## src/rtl/srm_ctrl_pkg.sv

```systemverilog
// Shared definitions for the Simple RISC Machine control FSM.
// Contents:
//   state_t      - FSM state enumeration
//   OPC_* / OP_* - instruction opcode and op field encodings
//   NSEL_*       - one-hot register select codes
//   VSEL_*       - one-hot writeback source codes
//   ctrl_t       - bundle of every registered control output
//   is_mem       - LDR/STR classifier
//   ctrl_decode  - state (plus opcode/op where needed) to control outputs
package srm_ctrl_pkg;

  typedef enum logic [4:0] {
    S_RST,
    S_IF1,
    S_IF2,
    S_UPD,
    S_DEC,
    S_MOVI,
    S_GETA,
    S_GETB,
    S_ALU,
    S_WB,
    S_ADDR,
    S_MRD,
    S_MWB,
    S_GETD,
    S_MWR,
    S_BR,
    S_HALT
  } state_t;

  // Opcode field values
  localparam logic [2:0] OPC_MOV  = 3'b110;
  localparam logic [2:0] OPC_ALU  = 3'b101;
  localparam logic [2:0] OPC_LDR  = 3'b011;
  localparam logic [2:0] OPC_STR  = 3'b100;
  localparam logic [2:0] OPC_B    = 3'b001;
  localparam logic [2:0] OPC_HALT = 3'b111;

  // Op field values
  localparam logic [1:0] OP_MOV_IMM = 2'b10;
  localparam logic [1:0] OP_MOV_REG = 2'b00;
  localparam logic [1:0] OP_CMP     = 2'b01;
  localparam logic [1:0] OP_MEM     = 2'b00;
  localparam logic [1:0] OP_B       = 2'b00;

  // Register select (one-hot)
  localparam logic [2:0] NSEL_NONE = 3'b000;
  localparam logic [2:0] NSEL_RN   = 3'b100;
  localparam logic [2:0] NSEL_RD   = 3'b010;
  localparam logic [2:0] NSEL_RM   = 3'b001;

  // Writeback source (one-hot)
  localparam logic [3:0] VSEL_MDATA = 4'b1000;
  localparam logic [3:0] VSEL_IMM   = 4'b0100;
  localparam logic [3:0] VSEL_PC    = 4'b0010;
  localparam logic [3:0] VSEL_C     = 4'b0001;

  typedef struct packed {
    logic [2:0] nsel;
    logic [3:0] vsel;
    logic       loada;
    logic       loadb;
    logic       loadc;
    logic       loads;
    logic       asel;
    logic       bsel;
    logic       write;
    logic       loadir;
    logic       loadpc;
    logic       incp;
    logic       execb;
    logic       tsel;
    logic       msel;
    logic       mwrite;
    logic       halted;
  } ctrl_t;

  function automatic logic is_mem(input logic [2:0] opcode, input logic [1:0] op);
    return ((opcode == OPC_LDR) || (opcode == OPC_STR)) && (op == OP_MEM);
  endfunction

  // Outputs for a given state. Only ALU looks at the instruction fields,
  // which are stable for the whole instruction.
  function automatic ctrl_t ctrl_decode(input state_t s,
                                        input logic [2:0] opcode,
                                        input logic [1:0] op);
    ctrl_t c;
    c = '0;
    case (s)
      S_IF1: c.msel = 1'b1;
      S_IF2: begin
        c.msel   = 1'b1;
        c.loadir = 1'b1;
      end
      S_UPD: begin
        c.loadpc = 1'b1;
        c.incp   = 1'b1;
      end
      S_MOVI: begin
        c.nsel  = NSEL_RN;
        c.vsel  = VSEL_IMM;
        c.write = 1'b1;
      end
      S_GETA: begin
        c.nsel  = NSEL_RN;
        c.loada = 1'b1;
      end
      S_GETB: begin
        c.nsel  = NSEL_RM;
        c.loadb = 1'b1;
      end
      S_ALU: begin
        c.loadc = 1'b1;
        // MOV Rd,Rm passes B through the ALU with A forced to zero
        c.asel  = (opcode == OPC_MOV);
        c.loads = (opcode == OPC_ALU) && (op == OP_CMP);
      end
      S_WB: begin
        c.nsel  = NSEL_RD;
        c.vsel  = VSEL_C;
        c.write = 1'b1;
      end
      S_ADDR: begin
        c.bsel  = 1'b1;
        c.loadc = 1'b1;
      end
      S_MWB: begin
        c.nsel  = NSEL_RD;
        c.vsel  = VSEL_MDATA;
        c.write = 1'b1;
      end
      S_GETD: begin
        c.nsel  = NSEL_RD;
        c.loadb = 1'b1;
      end
      S_MWR: c.mwrite = 1'b1;
      S_BR: begin
        c.execb  = 1'b1;
        c.loadpc = 1'b1;
      end
      S_HALT: c.halted = 1'b1;
      default: c = '0;  // RST, DEC, MRD (msel=0 addresses RAM from datapath)
    endcase
    return c;
  endfunction

endpackage

```

## src/rtl/srm_ctrl_fsm.sv

```systemverilog
// Multi-cycle control FSM for the Simple RISC Machine CPU.
// Sequences fetch, PC update, decode, execute, memory access and writeback.
// Moore machine: every output is a register loaded from the decode of the
// next state, so outputs line up with the registered state.
//
// Parameter:
//   MEM_LAT - RAM read wait cycles in IF1 and MRD (legal 1..15)
// Ports:
//   clk, rst            - clock, synchronous active-high reset
//   opcode, op          - decoded instruction fields
//   nsel, vsel          - one-hot register select / writeback source
//   loada..loads        - datapath register loads
//   asel, bsel          - operand selects
//   write               - register file write
//   loadir, loadpc      - IR / PC loads
//   incp, execb, tsel   - PC source selects (tsel tied low)
//   msel, mwrite        - RAM address select / write enable
//   halted              - high in HALT
module srm_ctrl_fsm
  import srm_ctrl_pkg::*;
#(
  parameter int MEM_LAT = 1
) (
  input  logic       clk,
  input  logic       rst,
  input  logic [2:0] opcode,
  input  logic [1:0] op,
  output logic [2:0] nsel,
  output logic [3:0] vsel,
  output logic       loada,
  output logic       loadb,
  output logic       loadc,
  output logic       loads,
  output logic       asel,
  output logic       bsel,
  output logic       write,
  output logic       loadir,
  output logic       loadpc,
  output logic       incp,
  output logic       execb,
  output logic       tsel,
  output logic       msel,
  output logic       mwrite,
  output logic       halted
);

  localparam logic [3:0] WAIT_LAST = 4'(MEM_LAT - 1);

  state_t     state_reg, state_next;
  logic [3:0] wait_reg, wait_next;
  ctrl_t      ctrl_reg;
  logic       wait_done;

  assign wait_done = (wait_reg == WAIT_LAST);

  always_comb begin
    state_next = state_reg;
    wait_next  = wait_reg;
    case (state_reg)
      S_RST: state_next = S_IF1;
      S_IF1: begin
        wait_next = wait_reg + 4'd1;
        if (wait_done) state_next = S_IF2;
      end
      S_IF2: state_next = S_UPD;
      S_UPD: state_next = S_DEC;
      S_DEC: begin
        if (opcode == OPC_MOV && op == OP_MOV_IMM)      state_next = S_MOVI;
        else if (opcode == OPC_MOV && op == OP_MOV_REG) state_next = S_GETB;
        else if (opcode == OPC_ALU || is_mem(opcode, op)) state_next = S_GETA;
        else if (opcode == OPC_B && op == OP_B)         state_next = S_BR;
        else if (opcode == OPC_HALT)                    state_next = S_HALT;
        else                                            state_next = S_IF1;
      end
      S_MOVI: state_next = S_IF1;
      S_GETA: state_next = is_mem(opcode, op) ? S_ADDR : S_GETB;
      S_GETB: state_next = S_ALU;
      S_ALU:  state_next = (opcode == OPC_ALU && op == OP_CMP) ? S_IF1 : S_WB;
      S_WB:   state_next = S_IF1;
      S_ADDR: state_next = (opcode == OPC_LDR) ? S_MRD : S_GETD;
      S_MRD: begin
        wait_next = wait_reg + 4'd1;
        if (wait_done) state_next = S_MWB;
      end
      S_MWB:  state_next = S_IF1;
      S_GETD: state_next = S_MWR;
      S_MWR:  state_next = S_IF1;
      S_BR:   state_next = S_IF1;
      S_HALT: state_next = S_HALT;
      default: state_next = S_RST;
    endcase
    // Any entry into a waiting state restarts the count
    if ((state_next == S_IF1 || state_next == S_MRD) && (state_next != state_reg))
      wait_next = '0;
  end

  always_ff @(posedge clk) begin
    if (rst) begin
      state_reg <= S_RST;
      wait_reg  <= '0;
      ctrl_reg  <= '0;
    end else begin
      state_reg <= state_next;
      wait_reg  <= wait_next;
      ctrl_reg  <= ctrl_decode(state_next, opcode, op);
    end
  end

  assign nsel   = ctrl_reg.nsel;
  assign vsel   = ctrl_reg.vsel;
  assign loada  = ctrl_reg.loada;
  assign loadb  = ctrl_reg.loadb;
  assign loadc  = ctrl_reg.loadc;
  assign loads  = ctrl_reg.loads;
  assign asel   = ctrl_reg.asel;
  assign bsel   = ctrl_reg.bsel;
  assign write  = ctrl_reg.write;
  assign loadir = ctrl_reg.loadir;
  assign loadpc = ctrl_reg.loadpc;
  assign incp   = ctrl_reg.incp;
  assign execb  = ctrl_reg.execb;
  assign tsel   = ctrl_reg.tsel;
  assign msel   = ctrl_reg.msel;
  assign mwrite = ctrl_reg.mwrite;
  assign halted = ctrl_reg.halted;

endmodule

```

## config.mk

```make
export PLATFORM = asap7
export DESIGN_NAME = srm_ctrl_fsm
export DESIGN_NICKNAME = d
export VERILOG_FILES = /design/src/rtl/srm_ctrl_pkg.sv /design/src/rtl/srm_ctrl_fsm.sv
export SDC_FILE = /design/constraint.sdc
export NUM_CORES = 1
export LEC_CHECK = 0
export ABC_AREA = 1
export CORE_MARGIN = 1
export CORE_UTILIZATION = 40
export CORNER = BC
export DETAILED_ROUTE_END_ITERATION = 12
export DONT_BUFFER_PORTS = 1
export GPL_ROUTABILITY_DRIVEN = 0
export REMOVE_ABC_BUFFERS = 1
export SYNTH_ARGS = -nofsm -noshare
export SYNTH_HDL_FRONTEND = slang
export SYNTH_SLANG_ARGS = --single-unit
```

## constraint.sdc

```tcl
# times in ps, capacitances in fF
create_clock -name clk -period 280 [get_ports clk]
set_clock_uncertainty 15 [all_clocks]
set_input_delay 56 -clock clk [delete_from_list [all_inputs] [get_ports clk]]
set_output_delay 56 -clock clk [all_outputs]
set_load 5 [all_outputs]
```

## Word level (Yosys, flattened, before mapping)

Cells that the tools add are included.

| word-level totals | value |
|---|---|
| register bits | 31 |
| bits of input ports | 7 |
| output and inout port bits | 22 |
| logic and storage cells | 109 |

| cells by class | value |
|---|---|
| add/subtract/negate cells | 1 |
| equal/unequal tests | 40 |
| muxes and demuxes | 25 |
| bitwise gates (word level) | 1 |
| reduce and logical (&&, ||, !) cells | 23 |

Operators with widths:

| cell | number |
|---|---|
| == test 5 x 4 -> 1 bit (second input constant) | 16 |
| one-hot mux 5 bit (12 select lines) | 1 |
| == test 5 x 3 -> 1 bit (second input constant) | 7 |
| 2-to-1 mux 5 bit | 7 |
| == test 5 x 2 -> 1 bit (second input constant) | 4 |
| OR reduction 2 bit | 8 |
| == test 3 bit (second input constant) | 4 |
| 2-to-1 mux 1 bit | 12 |
| one-hot mux 4 bit (3 select lines) | 1 |
| == test 5 x 1 -> 1 bit (second input constant) | 2 |
| == test 5 bit (second input constant) | 2 |
| one-hot mux 3 bit (3 select lines) | 1 |
| 2-to-1 mux 4 bit | 2 |
| logical AND 1 bit | 6 |
| OR reduction 3 bit | 2 |
| OR reduction 6 bit | 1 |
| logical NOT 5 bit | 1 |
| inequality test 5 bit | 1 |
| adder 4 x 1 -> 4 bit (second input constant) | 1 |
| logical NOT 4 bit | 1 |
| == test 3 x 1 -> 1 bit (second input constant) | 1 |
| == test 3 x 2 -> 1 bit (second input constant) | 1 |
| logical OR 1 bit | 3 |
| 2-to-1 mux 3 bit | 1 |
| other kinds (4) | 4 |

## Depth between registers and ports, before layout

Gate-level depths: netlist (run 1).

| depth | value |
|---|---|
| depth after elaboration | 12 |
| gate-level depth with buffers | 13 |
| depth with buffers taken out | 13 |

## Worst setup path after synthesis (run 1)

No wires, ideal clock.

| path | value |
|---|---|
| path kind | flip-flop to flip-flop |
| from | register state_reg[1] |
| to | register wait_reg[0] |
| setup time | 14.7 ps |
| arrival | 218.1 ps |
| data required time | 250.3 ps |
| setup slack | 32.2 ps |
| stages on the path, launching flop included | 13 |
| path buffers | 0 |
| clock period less this slack | 247.8 ps |
| cell sequence | DFFHQNx1 INVx6 NAND2x2 NOR2x2 NAND2x2 NAND2x2 NOR2x2 NAND3x2 NAND2x1 NOR2x1 NOR2x1 OAI21x1 NOR2x1 |

| on the way | value |
|---|---|
| word-level cells in the longest chain between the ends | 7 |
| elaborated cells on any way between the ends | 28 |
| those cells by class | eq/ne (19); mux (3); reduce/logical (6) |

RTL lines:

| what | line | RTL |
|---|---|---|
| start, declared | srm_ctrl_fsm.sv:49 | `state_t state_reg, state_next;` |
| start signal, assigned | srm_ctrl_fsm.sv:103 | `state_reg <= state_next;` |
| == test 5 x 4 -> 1 bit, or another cell as far along | srm_ctrl_fsm.sv:59 | `case (state_reg)` |
| OR reduction 6 bit (no line) | n/a |  |
| one-hot mux 5 bit (12 select lines) | srm_ctrl_fsm.sv:59 |  |
| == test 5 x 1 -> 1 bit or == test 5 x 4 -> 1 bit (tied branches) | srm_ctrl_fsm.sv:93 | `if ((state_next == S_IF1 \|\| state_next == S_MRD) && (state_next != state_reg))` |
| logical OR 1 bit | srm_ctrl_fsm.sv:93 |  |
| logical AND 1 bit | srm_ctrl_fsm.sv:93 |  |
| OR reduction 2 bit (no line) | n/a |  |
| end signal, assigned | srm_ctrl_fsm.sv:104 | `wait_reg <= wait_next;` |
| end, declared | srm_ctrl_fsm.sv:50 | `logic [3:0] wait_reg, wait_next;` |

Parallel ways exist; a longest one is shown, timed or not.
A chain may end at the register's enable or synchronous reset.

## Worst setup path in the final report (run 1)

| path | value |
|---|---|
| from | register state_reg[4] |
| to | register wait_reg[1] |

The elaborated chain is that of the path after synthesis.

==> results of run 1 <==
==> power groups by stage <==
stage,logic [mW],registers (mW),clock network [mW]
floorplan,0.244,0.203,0
global placement,0.286,0.185,0
detailed placement,0.285,0.185,0
CTS,0.287,0.179,0.0656
global route,0.298,0.180,0.0691
finish,0.286,0.179,0.0641
==> layout by cell type, fill, tap and decap left out, drive strengths merged <==
cell / instances
AND2: 7
AND3: 4
AND4: 5
AO21: 5
AOI21: 10
AOI211: 1
AOI22: 1
BUF: 12
DFFHQN: 28
INV: 52
NAND2: 36
NAND3: 10
NOR2: 48
NOR3: 3
OA21: 2
OAI21: 9
OAI22: 1
OR2: 2
OR3: 1
TIELO: 2
XNOR2: 2
XOR2: 2
==> per-layer routing <==
metal / vias up / routed length (um) / GRT usage
M7: - / 0 / 0
M6: 0 / 0 / 0
M5: 0 / 13 / 0.01368
M4: 14 / 41 / 0.01716
M3: 57 / 207 / 0.09840
M2: 851 / 175 / 0.1179
M1: 715 / - / -
==> area by class of cell <==
cell class,count,share of cell area
Sequential cell,28,0.2630
Multi-Input combinational cell,149,0.5604
Tie cell,2,0.002818
Clock buffer,3,0.007046
Timing Repair Buffer,9,0.02630
Tap cell,62,0.05824
Inverter,51,0.07985
Clock inverter,1,0.002349
==> metrics by stage <==
| stage | area (um2) | hold slack (ps) |
|---|---|---|
| 3_3_place_gp | 30.60 | 37.40 |
| 2_1_floorplan | 28.12 | 35.57 |
| 3_5_place_dp | 30.60 | 37.98 |
| 4_1_cts | 31.04 | 5.713 |
| 5_1_grt | 31.04 | 5.435 |
| 6_report | 31.04 | 5.906 |
==> synth_stat cells, types with 4 or more instances <==
library cell and instances:
NAND3x1 6, DFFHQNx1 28, INVx1 44, AO21x1 5, AOI21x1 10, NAND3x2 4
OAI21x1 9, NAND2x2 13, AND2x2 7, NAND2x1 23, NOR2x2 12, NOR2x1 36
==> how the worst min path moves through the flow <==
| stage | from | endpoint | depth (start not counted) |
|---|---|---|---|
| final | rst | vsel[3] | 2 |
| after global routing | rst | vsel[3] | 2 |
| after CTS | rst | vsel[3] | 2 |
| after detailed placement | wait_reg[3] | wait_reg[3] | 2 |
| after global placement | wait_reg[3] | wait_reg[3] | 2 |
| after floorplan | wait_reg[3] | wait_reg[3] | 2 |
==> logic make-up after synthesis <==
family          synth area share
compound gates            0.1130
xor+xnor                 0.02181
buf+inv                   0.1294
flops                     0.2776
other cells             0.001487
simple gates              0.4566
==> worst register-to-register path: cells and delay by family (launching register included) <==
kind            cells  stage delay (ps)
simple gates        9              141
flops               1               66
compound gates      2               31
==> run_results.csv, run 1 <==
group,metric,value,unit
finish,num_antenna_cells,0,
clock_tree,clk_pin_slew,35,ps
worst_setup_path,cp-endpoint,"wait_reg[1]",
power,p_comb_frac,0.540,
timing,hold_viol,0,
timing,fin_tns_setup,0,ps
global_routing,grt_pass1_wl,728,um
worst_setup_path,arrival,274,ps
worst_setup_path,crit_start,"state_reg[4]",
floorplanning,dieArea,111.8,um2
timing,setup_viol,0,
global_routing,grt_usage,0.05087,
timing,slew_viol_final,0,
clock_tree,cts_root_buf,"BUFx2",
timing,finalCriticalPeriod,260.2,ps
worst_setup_path,crit_buf_inv,0,
yosys,synth_cell_type_count,36,
power,finalPower,0.5290,mW
timing,grt_setup_unrepaired,"no",
finish,final_core_util,0.4347,
clock_tree,cts_max_level,1,
clock_tree,ctsResizeCount,0,
worst_setup_path,required,294,ps
clock_tree,cts_tree,"built",
clock_tree,cts_hold_buffers,2,
power,power_density,17040,nW/um2
outcome,status,"complete, no violations",
finish,final_nets,251,
timing,worstMarginPinSlew,64.09,ps
power,power_frac_seq,0.338,
floorplanning,fp.dieH,10.57,um
timing,worst_slack,19.76,ps
worst_setup_path,cp_top_family,"simple AND/OR/NAND/NOR gates",
power,power_switching,0.2422,mW
clock_tree,numCtsBuffers,3,
drt,wirelength,437,um
power,switching_share,0.4578,
floorplanning,io_pins,29,
worst_setup_path,cp_common_cell,"NOR2x1",
placed_design,placedCellCount,299,
timing,finalCritPeriodShare,0.9294,
floorplanning,core_area,71.41,um2
finish,largest_reg_flops,5,
power,internal-power,0.2869,mW
worst_setup_path,setup.worst_path.start_class,"flip-flop",
yosys,yosysWarnings,1,
placed_design,io_buffers,0,
worst_setup_path,crit_chain,"NAND2x2 > NOR2x1 > NAND2x2 > AOI21x1 > NOR2x2 > NAND3x2 > NAND2x1 > NOR2x1 > NOR2x1 > OAI21x1 > NOR2x1",
yosys,netlist_top_cells_area,"DFFHQNx1 (28%), NOR2x1 (11%), NAND2x1 (6.8%), INVx1 (6.5%), NAND2x2 (6.4%)",
placed_design,pre_cts_ws,21.30,ps
drt,vias_per_cell,5.367,
worst_setup_path,r2r_cells,11,
worst_setup_path,cp.depth,11,
worst_setup_path,timing.rr.end,"wait_reg[1]",
finish,drive_gt1_frac,0.2798,
worst_setup_path,reg2reg_setup_slack,20,ps
worst_setup_path,crit_type,"flip-flop to flip-flop",
timing,slew_headroom,0.7997,
yosys,synth-seq-cells,28,
clock_tree,clk_latency,38,ps
yosys,syn_area_per_cell,0.1236,um2
finish,fill_cells,390,
power,p_clk_frac,0.121,
drt,ant_nets,0,
global_routing,overflow,0,
drt,drtPass1Iterations,2,
floorplanning,die_w,10.57,um
power,p_leak,19.74,nW
global_routing,grt_pass1_vias,1590,
finish,register_area,8.165,um2
global_routing,grt_max_degree,17,
power,vdd_drop_max,3.362,mV
yosys,ys_async_sr_fraction,0,
clock_tree,clk_path_buf_depth,2,
yosys,ys.flop_type,"DFFHQNx1",
drt,drc_errors,0,
worst_setup_path,r2r-start,"state_reg[4]",
yosys,syn_area,29.41,um2
timing,max_freq,3843,MHz
drt,wl_per_cell,1.433,um
finish,final_cells,305,
floorplanning,start_util,0.4118,
clock_tree,post-cts-setup-buffers,0,
job,drv_cap,0,
finish,multiInputGateArea,17.39,um2
yosys,yosysTopAreaCellShare,0.2776,
min_path,hp-class,"input port to flip-flop",
yosys,ys_seq_area_frac,0.2776,
finish,synthToLayoutAreaGrowth,5.552,%
yosys,synth_top_cell_by_area,"DFFHQNx1",
clock_tree,cts_sinks,28,
worst_setup_path,cp-end-kind,"flip-flop",
worst_setup_path,cp_max_fo,6,
yosys,netlist_instances,238,
drt,dr_total_vias,1637,
worst_setup_path,cpMaxStageDelayCell,"DFFHQNx1",
worst_setup_path,cp_slowest_stage_delay,66,ps
floorplanning,rows,31,
placed_design,place_hpwl,377,um
drt,drt_iter0_drc,14,
No activity file was read; power rests on OpenSTA's default activity.
==> run 2, diff against run 1 <==
- clock period: 280 -> 270 ps (I/O delays scaled with it)
==> run 2 against run 1 <==
  * Count of clock-buffer cells in the layout is the same
  * First-iteration DRC count fell by 64%
  * Global-route usage increased by 0.14 points
  * Worst hold slack worse by 2.9 ps
  * Cell area rose by 0.23%
  * Wire length increased by 1.8%
  * Critical path depth is 1 higher
  * Combinational power grew 5%
  * Sequential power grew 4%
  * Setup slack got worse by 7.2 ps
  * Core utilization increased by 0.10 points
==> run_results.csv, run 2 (synthesis results as in run 1) <==
group,metric,value,unit
outcome,status,"complete, no violations",
job,drv_cap,0,
clock_tree,cts_root_buf,"BUFx2",
placed_design,placedCellCount,299,
drt,vias_per_cell,5.393,
clock_tree,cts_max_level,1,
timing,worst_slack,12.53,ps
drt,wl_m2,193,um
clock_tree,clk_pin_slew,37,ps
floorplanning,io_pins,29,
clock_tree,post-cts-setup-buffers,0,
drt,ant_nets,0,
drt,dr_total_vias,1645,
drt,drc_errors,0,
floorplanning,dieArea,111.8,um2
timing,max_freq,3884,MHz
drt,wl_per_cell,1.459,um
placed_design,io_buffers,0,
worst_setup_path,cp_common_cell,"NOR2x1",
finish,num_antenna_cells,0,
timing,finalCriticalPeriod,257.5,ps
min_path,hp-class,"input port to flip-flop",
timing,grt_setup_unrepaired,"no",
timing,worstMarginPinSlew,49.30,ps
global_routing,grt_max_degree,17,
clock_tree,clk_path_buf_depth,2,
timing,hold_viol,0,
clock_tree,numCtsBuffers,3,
worst_setup_path,crit_chain,"BUFx3 > NAND2x2 > NOR2x1 > NAND2x2 > AOI21x1 > NOR2x2 > NAND3x2 > NAND2x1 > NOR2x1 > NOR2x1 > OAI21x1 > NOR2x1",
finish,layout_common_cells,"INVx1 (44), NOR2x1 (36), DFFHQNx1 (27)",
worst_setup_path,cpMaxStageDelayCell,"DFFHQNx1",
global_routing,grt_usage,0.05228,
global_routing,grt_pass1_wl,744,um
power,power_density,17750,nW/um2
timing,finalCritPeriodShare,0.9536,
clock_tree,clk_latency,40,ps
drt,drt_iter0_drc,5,
finish,largest_reg_flops,5,
floorplanning,rows,31,
placed_design,pre_cts_ws,10.64,ps
clock_tree,cts_tree,"built",
worst_setup_path,crit_type,"flip-flop to flip-flop",
global_routing,overflow,0,
finish,final_cells,305,
worst_setup_path,cp-end-kind,"flip-flop",
power,finalPower,0.5522,mW
drt,wirelength,445,um
timing,setup_viol,0,
worst_setup_path,arrival,272,ps
drt,drtPass1Iterations,2,
global_routing,grt_pass1_vias,1581,
power,vdd_drop_max,4.015,mV
timing,fin_tns_setup,0,ps
finish,synthToLayoutAreaGrowth,5.800,%
drt,wl_m3,205,um
timing,slew_viol_final,0,
finish,layout_commonest_cell,"INVx1",
floorplanning,die_w,10.57,um
drt,m4_length,31,um
power,p_leak,19.87,nW
timing,slew_headroom,0.8459,
placed_design,place_hpwl,370.4,um
finish,drive_gt1_frac,0.2840,
finish,final_nets,251,
worst_setup_path,reg2reg_setup_slack,13,ps
floorplanning,core_area,71.41,um2
worst_setup_path,setup.worst_path.start_class,"flip-flop",
worst_setup_path,cp_slowest_stage_delay,40,ps
floorplanning,start_util,0.4118,
worst_setup_path,cp_max_fo,8,
worst_setup_path,required,285,ps
floorplanning,fp.dieH,10.57,um
clock_tree,cts_sinks,28,
## run 2: area by class of cell
class / instances / area (um2)
Timing Repair Buffer: 9 / 0.8748
Multi-Input combinational cell: 149 / 17.39
Sequential cell: 28 / 8.179
Fill cell: 367 / 40.30
Tie cell: 2 / 0.08748
Tap cell: 62 / 1.808
Clock buffer: 3 / 0.2187
Clock inverter: 1 / 0.07290
Inverter: 51 / 2.479
## run 2: stage by stage
step	instance area (um2)	hold slack [ps]	utilization
after floorplan	28.12	33.73	-
after global placement	30.66	37.16	0.4294
after detailed placement	30.66	36.82	0.4294
after CTS	31.10	3.362	0.4355
after global routing	31.11	3.655	0.4357
final	31.11	3.017	0.4357
## run 2: power breakdown
| group | total [mW] | internal, mW | switching [mW] |
|---|---|---|---|
| clock | 0.0673 | 0.0177 | 0.0496 |
| combinational | 0.299 | 0.102 | 0.197 |
| sequential | 0.186 | 0.180 | 0.00584 |
| total | 0.552 | 0.300 | 0.252 |
## run 2: what timing repair did
item / 4_1_cts / 5_1_grt
gates resized for setup: 0 / 1
hold endpoints to repair: 10 / 0
hold buffers: 2 / 0
endpoints found under the setup margin: 0 / 4
## run 2: critical path, delay by kind of cell (launching register included)
kind	cells	cell delay [ps]
AO/OA/AOI/OAI	2	31
buffers and inverters	1	25
flip-flops	1	40
AND/OR/NAND/NOR	9	132
## run 2: worst paths after layout
kind,from,to,depth (start not counted)
setup / recovery,state_reg[3],wait_reg[0],12
hold / removal,rst,vsel[3],2
setup reg to reg,state_reg[3],wait_reg[0],12
hold reg to reg,wait_reg[3],wait_reg[3],2
## run 2: layer usage
metal,GRT usage,up-vias,part of all wire
M2,0.1248,863,0.43
M4,0.01497,14,0.070
M7,0,-,0
M1,-,716,-
M6,0,0,0
M5,0.01748,0,0.034
M3,0.09756,52,0.46
==> run 3, diff against run 2 <==
- CTS_CLUSTER_DIAMETER: default -> 8
- RECOVER_POWER: default -> 25
==> run 3 against run 2 <==
  * Clock power barely moved
  * Wire length did not move
  * Critical path depth did not move
  * Register-to-register slack barely moved
  * Total power fell by 0.12%
  * Combinational power barely moved
  * Non-clock buffer count did not move
  * Flip-flop and latch count did not move
==> run_results.csv, run 3 (synthesis results as in run 1) <==
group,metric,value,unit
global_routing,top_usage_layer,"M2",
drt,wl_per_cell,1.459,um
timing,setup_viol,0,
power,internal-power,0.2993,mW
timing,worstMarginPinSlew,49.30,ps
global_routing,overflow,0,
clock_tree,clk_path_buf_depth,2,
drt,drc_errors,0,
floorplanning,core_area,71.41,um2
worst_setup_path,crit_type,"flip-flop to flip-flop",
clock_tree,cts_root_buf,"BUFx2",
power,switching_share,0.4572,
power,finalPower,0.5516,mW
floorplanning,dieArea,111.8,um2
finish,final_nets,251,
clock_tree,numCtsBuffers,3,
clock_tree,clk_pin_slew,37,ps
timing,finalCritPeriodShare,0.9536,
min_path,whs_path_depth,2,
floorplanning,fp.dieH,10.57,um
finish,multiInputGateArea,17.39,um2
worst_setup_path,setup.worst_path.start_class,"flip-flop",
placed_design,place_hpwl,370.4,um
worst_setup_path,cp-end-kind,"flip-flop",
min_path,hp-class,"input port to flip-flop",
placed_design,io_buffers,0,
drt,vias_per_cell,5.393,
drt,wirelength,445,um
finish,layout_commonest_cell,"INVx1",
global_routing,grt_usage,0.05228,
global_routing,grt_pass1_wl,744,um
timing,finalCriticalPeriod,257.5,ps
power,vdd_drop_max,4.013,mV
floorplanning,start_util,0.4118,
clock_tree,cts_sinks,28,
floorplanning,io_pins,29,
power,p_clk_frac,0.122,
global_routing,use_m3,0.09756,
timing,hold_viol,0,
finish,num_antenna_cells,0,
timing,fin_tns_setup,0,ps
global_routing,m4_usage,0.01497,
floorplanning,rows,31,
job,drv_cap,0,
min_path,hold_path_end,"vsel[3]",
timing,max_freq,3884,MHz
placed_design,pre_cts_ws,10.64,ps
timing,slew_headroom,0.8459,
worst_setup_path,reg2reg_setup_slack,13,ps
worst_setup_path,timing.rr.end,"wait_reg[0]",
timing,grt_setup_unrepaired,"no",
timing,slew_viol_final,0,
drt,ant_nets,0,
global_routing,grt_max_degree,17,
power,p_comb_frac,0.541,
timing,hold_ws,3.017,ps
drt,drtPass1Iterations,2,
worst_setup_path,r2r-start,"state_reg[3]",
outcome,status,"complete, no violations",
placed_design,placedCellCount,299,
clock_tree,cts_tree,"built",
worst_setup_path,arrival,272,ps
worst_setup_path,required,285,ps
finish,synthToLayoutAreaGrowth,5.750,%
finish,fill_cells,367,
power,power_density,17740,nW/um2
power,p_leak,19.82,nW
worst_setup_path,cp_max_fo,8,
finish,register_area,8.179,um2
finish,final_cells,305,
finish,largest_reg_flops,5,
clock_tree,cts_max_level,1,
clock_tree,post-cts-setup-buffers,0,
global_routing,grt_pass1_vias,1581,
power,power_switching,0.2522,mW
finish,drive_gt1_frac,0.2840,
timing,worst_slack,12.53,ps
worst_setup_path,r2r_cells,12,
drt,drt_iter0_drc,5,
min_path,worstHoldStart,"rst",
drt,dr_total_vias,1645,
global_routing,grt_util_m2,0.1248,
clock_tree,clk_latency,40,ps
power,power_frac_seq,0.337,
finish,layout_common_cells,"INVx1 (44), NOR2x1 (36), DFFHQNx1 (27)",
floorplanning,die_w,10.57,um
-- run 3: changes by cell type in the layout (fill, tap and decap cells not counted) --
cell	change
BUFx2	+1
BUFx3	-1
-- run 3: repair_timing --
item	CTS	global route
endpoints found under the hold margin	10	0
gates resized for setup	0	1
endpoints found under the setup margin	0	4
hold buffers	2	0
-- run 3: cell type report --
cell class,count,share of cell area
Inverter,51,0.07970
Timing Repair Buffer,9,0.02766
Multi-Input combinational cell,149,0.5593
Tie cell,2,0.002813
Clock inverter,1,0.002344
Tap cell,62,0.05813
Clock buffer,3,0.007032
Sequential cell,28,0.2630
-- run 3: per-layer routing --
metal  vias up  wire [um]
M6           0          0
M3          52        205
M2         863        193
M4          14         31
M5           0         15
M1         716          -
M7           -          0
-- run 3: worst max path at each step --
| stage | startpoint | end | slack (ps) | cells past startpoint |
|---|---|---|---|---|
| after floorplan | state_reg[2] | wait_reg[0] | -6 | 10 |
| after global placement | state_reg[4] | wait_reg[2] | 13 | 11 |
| after detailed placement | state_reg[4] | wait_reg[1] | 11 | 11 |
| after CTS | state_reg[4] | wait_reg[1] | 7 | 11 |
| after global routing | state_reg[3] | wait_reg[0] | 0.7 | 12 |
| final | state_reg[3] | wait_reg[0] | 13 | 12 |
-- run 3: per-stage QoR --
step | area (um2) | utilization
6_report | 31.10 | 0.4355
5_1_grt | 31.10 | 0.4355
4_1_cts | 31.10 | 0.4355
3_5_place_dp | 30.66 | 0.4294
3_3_place_gp | 30.66 | 0.4294
2_1_floorplan | 28.12 | -
-- run 3: worst max-delay path, cell delays in order, from the launching register on --
cell      delay, ps
DFFHQNx1         40
BUFx3            25
NAND2x2          23
NOR2x1           17
NAND2x2          16
AOI21x1          15
NOR2x2           12
NAND3x2          14
NAND2x1          15
NOR2x1           14
NOR2x1           11
OAI21x1          15
NOR2x1           10
-- run 3: power by group through the flow --
stage / sequential, mW / clock (mW) / combinational (mW)
floorplan: 0.210 / 0 / 0.253
global placement: 0.192 / 0 / 0.298
detailed placement: 0.192 / 0 / 0.298
CTS: 0.186 / 0.0680 / 0.301
global route: 0.187 / 0.0715 / 0.312
finish: 0.186 / 0.0673 / 0.299
